$ cat src/rtl/jk_pkg.sv
// Shared definitions for JK-flop excitation logic.
//   - FSM state encodings for the excitation driver.
//   - Excitation table: for each {present Q, target Q} pair, the required
//     J and K terms, each being 0, 1 or don't-care.
//   - resolve_term: turns a table term into a concrete bit, given the value
//     to use for don't-care.
package jk_pkg;

   localparam logic [1:0] ST_IDLE  = 2'b00;
   localparam logic [1:0] ST_DRIVE = 2'b01;
   localparam logic [1:0] ST_CHECK = 2'b10;

   // Excitation term codes
   localparam logic [1:0] EX_0 = 2'b00;
   localparam logic [1:0] EX_1 = 2'b01;
   localparam logic [1:0] EX_X = 2'b10;

   // Tables indexed by {q, target}; 2 bits per entry, entry 0 in the LSBs.
   //   idx 0: 0->0  J=0 K=X
   //   idx 1: 0->1  J=1 K=X
   //   idx 2: 1->0  J=X K=1
   //   idx 3: 1->1  J=X K=0
   localparam logic [7:0] EXC_J_TBL = {EX_X, EX_X, EX_1, EX_0};
   localparam logic [7:0] EXC_K_TBL = {EX_0, EX_1, EX_X, EX_X};

   function automatic logic resolve_term(input logic [1:0] term, input logic dc_val);
      logic res;
      case (term)
         EX_0:    res = 1'b0;
         EX_1:    res = 1'b1;
         default: res = dc_val;
      endcase
      return res;
   endfunction

endpackage

$ cat src/rtl/jk_excitation.sv
// Pure combinational JK excitation mapping.
// Ports:
//   q    - present state of the flop
//   tgt  - desired next state
//   j, k - excitation inputs that move q to tgt (don't-care terms = DC_VAL)
import jk_pkg::*;

module jk_excitation #(
   parameter logic DC_VAL = 1'b0
) (
   input  logic q,
   input  logic tgt,
   output logic j,
   output logic k
);

   logic [2:0] base;

   // Each table entry is 2 bits wide, so the bit offset is {q,tgt}*2.
   assign base = {q, tgt, 1'b0};

   assign j = resolve_term(EXC_J_TBL[base +: 2], DC_VAL);
   assign k = resolve_term(EXC_K_TBL[base +: 2], DC_VAL);

endmodule

$ cat src/rtl/jk_excitation_driver.sv
// Closed-loop driver for an external JK flip-flop.
// Accepts target bits over valid/ready, drives the J/K excitation that moves
// the flop's present Q to the target for exactly one clock, then checks the
// flop's new Q and counts completed checks and mismatches.
// Ports:
//   clk, reset         - clock, asynchronous active-high reset
//   clr                - synchronous clear of both counters (FSM unaffected)
//   tgt_valid/tgt_bit  - offered target bit
//   tgt_ready          - high in IDLE (and not in reset)
//   q_in               - Q of the driven flop
//   J, K               - registered excitation to the flop
//   busy               - high in DRIVE and CHECK
//   mismatch           - one-cycle pulse after a failed check
//   err_cnt, step_cnt  - saturating mismatch / completed-check counters
import jk_pkg::*;

module jk_excitation_driver #(
   parameter int   CNT_W  = 8,
   parameter logic DC_VAL = 1'b0
) (
   input  logic             clk,
   input  logic             reset,
   input  logic             clr,
   input  logic             tgt_valid,
   input  logic             tgt_bit,
   output logic             tgt_ready,
   input  logic             q_in,
   output logic             J,
   output logic             K,
   output logic             busy,
   output logic             mismatch,
   output logic [CNT_W-1:0] err_cnt,
   output logic [CNT_W-1:0] step_cnt
);

   localparam logic [CNT_W-1:0] CNT_MAX = '1;
   localparam logic [CNT_W-1:0] CNT_ONE = {{(CNT_W-1){1'b0}}, 1'b1};

   logic [1:0] state;
   logic       tgt_latched;
   logic       j_exc;
   logic       k_exc;
   logic       accept;
   logic       check_now;
   logic       miss;

   jk_excitation #(.DC_VAL(DC_VAL)) u_exc (
      .q   (q_in),
      .tgt (tgt_bit),
      .j   (j_exc),
      .k   (k_exc)
   );

   // Ready is gated by reset so nothing appears accepted while reset is held.
   assign tgt_ready = (state == ST_IDLE) && !reset;
   assign busy      = (state == ST_DRIVE) || (state == ST_CHECK);
   assign accept    = tgt_valid && tgt_ready;
   assign check_now = (state == ST_CHECK);
   assign miss      = check_now && (q_in != tgt_latched);

   always_ff @(posedge clk or posedge reset) begin
      if (reset) begin
         state       <= ST_IDLE;
         J           <= 1'b0;
         K           <= 1'b0;
         tgt_latched <= 1'b0;
         mismatch    <= 1'b0;
      end else begin
         // J/K are only non-zero for the single DRIVE cycle.
         J        <= 1'b0;
         K        <= 1'b0;
         mismatch <= miss;
         case (state)
            ST_IDLE: begin
               if (accept) begin
                  J           <= j_exc;
                  K           <= k_exc;
                  tgt_latched <= tgt_bit;
                  state       <= ST_DRIVE;
               end
            end
            ST_DRIVE: state <= ST_CHECK;
            ST_CHECK: state <= ST_IDLE;
            default:  state <= ST_IDLE;
         endcase
      end
   end

   // clr takes priority over any coincident increment.
   always_ff @(posedge clk or posedge reset) begin
      if (reset) begin
         step_cnt <= '0;
         err_cnt  <= '0;
      end else if (clr) begin
         step_cnt <= '0;
         err_cnt  <= '0;
      end else begin
         if (check_now && (step_cnt != CNT_MAX))
            step_cnt <= step_cnt + CNT_ONE;
         if (miss && (err_cnt != CNT_MAX))
            err_cnt <= err_cnt + CNT_ONE;
      end
   end

endmodule
$ cat config.mk
export PLATFORM = asap7
export DESIGN_NAME = jk_excitation_driver
export DESIGN_NICKNAME = d
export VERILOG_FILES = /design/src/rtl/jk_pkg.sv /design/src/rtl/jk_excitation.sv /design/src/rtl/jk_excitation_driver.sv
export SDC_FILE = /design/constraint.sdc
export NUM_CORES = 1
export LEC_CHECK = 0
export BUFFER_PORTS_ARGS = -buffer_cell BUFx4_ASAP7_75t_R
export CAP_MARGIN = 20
export CELL_PAD_IN_SITES_DETAIL_PLACEMENT = 0
export CELL_PAD_IN_SITES_GLOBAL_PLACEMENT = 1
export CORE_MARGIN = 1.5
export CORE_UTILIZATION = 47
export CORNER = TC
export DETAILED_ROUTE_END_ITERATION = 16
export GPL_TIMING_DRIVEN = 0
export PLACE_DENSITY_LB_ADDON = 0.1
export RECOVER_POWER = 50
export REMOVE_ABC_BUFFERS = 1
export SYNTH_ARGS = -nofsm -noshare
export SYNTH_HDL_FRONTEND = slang
export SYNTH_SLANG_ARGS = --single-unit
$ cat constraint.sdc
# times in ps, capacitances in fF
create_clock -name clk -period 416 [get_ports clk]
set_input_delay 0 -clock clk [delete_from_list [all_inputs] [get_ports clk]]
set_output_delay 0 -clock clk [all_outputs]
set_load 1 [all_outputs]
Word-level counts from Yosys, hierarchy flattened
Cells that the tools add are included.
- bits in read-only memories: 0
- input bits: 6
- RAM bits: 0
- memories kept: 0
- word-level logic and storage cells: 42
- register bits: 22
- output and inout bits: 21
- bits in latches: 0
- divide/modulo/power cells: 0
- muxes and demuxes: 12
- reductions and logical operators: 11
- add/subtract/negate cells: 2
- shift operators: 2
- bitwise gates (word level): 0
- equal/unequal tests: 8
- $mul: 0
- magnitude comparators: 0
- operator list (cell ; number):
    $mux W8 ; 4
    $add A8 B1 Y8 const B ; 2
    $ne A8 B8 Y1 const B ; 2
    $shiftx A8 B4 Y2 const A ; 2
    $eq A2 B1 Y1 const B ; 3
    $mux W1 ; 6
    $logic_and A1 B1 Y1 ; 5
    $pmux W2 S2 ; 1
    $reduce_bool A2 Y1 ; 2
    $eq A2 B2 Y1 const B ; 1
    $logic_not A2 Y1 ; 1
    $mux W2 ; 1
    $ne A2 B2 Y1 const B ; 1
    $reduce_and A2 Y1 ; 1
    $logic_not A1 Y1 ; 1
    $logic_or A1 B1 Y1 ; 1
    $ne A1 B1 Y1 ; 1

Depth between registers and ports, before layout
- word-level depth: 5
- depth in mapped cells: 5
- mapped depth without buffers: 5

Modules after synthesis
From an unflattened synthesis, not the netlist that was laid out.
- cells, all modules: 126
- area total of the unflattened synthesis: 17.467 sq um
- by module, submodules not included (module ; area each (sq um) ; instances ; cells each):
    jk_excitation_driver ; 17.175 ; 1 ; 123
    jk_excitation ; 0.292 ; 1 ; 3

Least setup slack after synthesis
Ideal clock, no wire load.
- kind: register to register
- start: reg step_cnt[0]
- end: reg step_cnt[2]
- period minus slack after synthesis: 247.0 ps
- data arrival time: 227.0 ps
- stages on the path, launching flop included: 6
- data required time: 396.1 ps
- slack: 169.0 ps
- setup time: 19.9 ps
- path through: DFFASRHQNx1 OR4x1 OA211x2 BUFx12f NAND3x2 AND3x2
- word-level cells in the longest chain between the ends: 3
- ends and longest elaborated chain (what ; line ; RTL):
    from (decl) ; jk_excitation_driver.sv:33 ; output logic [CNT_W-1:0] step_cnt
    from (signal assigned) ; jk_excitation_driver.sv:99 ; step_cnt <= step_cnt + CNT_ONE;
    $add A8 B1 Y8 / $ne A8 B8 Y1 (equally long branches) ; jk_excitation_driver.sv:99, jk_excitation_driver.sv:98 ;
    $mux W8 / $logic_and A1 B1 Y1 (equally long branches) ; jk_excitation_driver.sv:98 ; if (check_now && (step_cnt != CNT_MAX))
    $mux W8 / $reduce_bool A2 Y1 (equally long branches) ; -- ;
Several ways; a longest one is shown, not always the timed one. The select of a mux whose other input is x is not followed.
A chain may end at the register's enable or synchronous reset.

Final worst setup path
Same ends and word-level chain as after synthesis.

==> qor.yml <==
coreArea_um2: 36.2
drt_iter0_markers: 33
fmax_mhz: 3750
post-cts-setup-buffers: 0
max-clock-path-buffers: 2
slew_violations: 0
synth_top_cell_area_share_pct: 47.0
yosysSeqAreaShare_pct: 47.0
skew_ps: 4.78
track_usage_pct: 4.92
area_growth_pct: 30.1
synthArstFlopShare_pct: 100
start_kind: "register"
place_congestion: 0.483
clock-root-buffer: "BUFx2"
cp_slowest_cell: "DFFASRHQNx1"
ys.flop_type: "DFFASRHQNx1"
clkSinkCount: 22
status: "completed"
rows: 22
hold_class: "input pin to asynchronous set/reset pin"
portBuffers: 26
cp.required_ps: 452
cts_resized: 0
rr_startpoint: "step_cnt[0]"
grt_max_degree: 25
syn-cell-area_um2: 17.8
gr-total-overflow: 0
drive_gt1_share_pct: 31.1
vias: 1260
synth.area.top_cells: "DFFASRHQNx1, INVx1, AND3x1, AO21x1, OR4x1"
p_leak_nw: 17.6
rr_worst_depth: 4
cts_tree: "built"
timing.rr.end: "step_cnt[2]"
die_w_um: 9.15
cp-startpoint: "step_cnt[0]"
mostFrequentLayoutCells: "BUFx4, INVx1, DFFASRHQNx1, TIEHIx1, BUFx2"
nets: 190
endpoint_kind: "register"
io-pin-count: 27
yosys.area.top_type: "DFFASRHQNx1"
powerDensity_mw_per_mm2: 3990
grt_pass1_vias: 1204
clk_pin_slew_ps: 38
cts.hold.buffers_added: 11
synthCells: 128
min_period_ps: 266
setup_viol: 0
crit_type: "register to register"
clkLatencyLatePin_ps: 48
rsz0062_at_grt: "false"
initial_utilization_pct: 49.0
grt_pass1_wl_um: 550
dp_hpwl_um: 241
yosysUniqueCellTypes: 30
rrSetupSlack_ps: 150
postSynthAreaPerCell_um2: 0.139
htreeDepth: 1
synth_seq_cells: 22
critPathArrivalTime_ps: 302
numCtsBuffers: 3
setup_tns_ps: 0
via_per_inst: 5.55
relSlewSlack_pct: 37.6
vdd_drop_max_uv: 1470
crit_path_max_fanout: 12
final_common_cell: "BUFx4"
timing.critical_path.slowest_cell_delay_ps: 81
n_antenna_cell: 0
power_mw: 0.0921
timing.final.crit_share_pct: 64.1
ant_nets: 0
cp_cell_sequence: "OR4x1 -> OA211x2 -> NAND3x2 -> AND3x2"
worst_pin_slew_ps: 200
drcViolationCount: 0
crit_end: "step_cnt[2]"
yosysWarnings: 1
avgRoutedWirePerCell_um: 1.42
dieArea_um2: 83.6
finalWirelength_um: 323
hold_viol: 0
die_h_um: 9.15
first_pass_iters: 3
drv_cap: 0
## worst min-delay path by stage
stage | startpoint | to | slack, ps | cells after the start
floorplan | clr | err_cnt[7] | -5 | 1
global placement | clr | err_cnt[7] | 25 | 2
finish | reset | step_cnt[5] | 3 | 2
global route | reset | step_cnt[5] | 6 | 2
CTS | reset | step_cnt[5] | 4 | 2
detailed placement | clr | err_cnt[7] | 25 | 2
## power breakdown
part	leakage, nW	internal, mW	total, mW	switching [mW]
Clock	0.443	0.0155	0.0344	0.0189
Combinational	13.9	0.00815	0.0172	0.00907
Sequential	3.18	0.0381	0.0405	0.00244
Total	17.6	0.0617	0.0921	0.0304
## cells by family (layout without fill, tap and decap cells)
kind of cell / Yosys count / count (layout) / share of synthesized area, %
xor gates and xnor gates: 3 / 3 / 2.79
buffers and inverters: 35 / 69 / 11.2
DFF: 22 / 22 / 47.0
and+or+nand+nor: 48 / 48 / 27.3
other: 1 / 22 / 0.246
AOI/OAI and AO/OA: 19 / 19 / 11.4
## worst max-delay path: cells and delay by family, from the launching register on
kind	cells	cell delay [ps]
DFF	1	81
AOI/OAI and AO/OA	1	58
and+or+nand+nor	3	113
## flip-flops by register name (all words and copies together) (netlist names)
name	flops
step_cnt	8
err_cnt	8
tgt_latched	1
mismatch	1
K	1
state	2
J	1
## per-layer routing
metal	wire (um)	track usage [%]	part of all wire [%]
M6	0	0	0
M7	0	0	0
M3	155	9.02	48
M2	133	11.3	41
M5	11	1.82	3.4
M4	23	1.90	7.1
## synth_stat cells (2+ instances only)
cell / number
INVx1: 25
AND5x1: 4
OA211x2: 2
OR4x1: 7
NAND2x1: 4
BUFx2: 6
DFFASRHQNx1: 22
AND2x2: 2
AO21x1: 9
AND3x1: 11
OA21x2: 3
INVx2: 2
NOR2x1: 7
OR3x1: 4
AND4x1: 3
AOI21x1: 3
## area by class of cell
type | instances | area (um^2)
Tap cell | 44 | 1.28
Sequential cell | 22 | 8.34
Multi-Input combinational cell | 70 | 7.38
Clock buffer | 4 | 0.394
Timing Repair Buffer | 37 | 3.46
Inverter | 28 | 1.30
Fill cell | 219 | 13.1
Tie cell | 22 | 0.962
## metrics by stage
stage | instances | worst slack [ps] | hold slack (ps) | utilization, % | area (um^2)
finish | 227 | 150 | 3.31 | 63.8 | 23.1
global route | 227 | 141 | 5.73 | 63.8 | 23.1
CTS | 227 | 150 | 3.77 | 63.8 | 23.1
detailed placement | 212 | 152 | 25.5 | 60.5 | 21.9
global placement | 212 | 154 | 25.2 | 60.5 | 21.9
floorplan | 142 | 166 | -5.39 | - | 18.0
(Power assumes the default switching activity.)
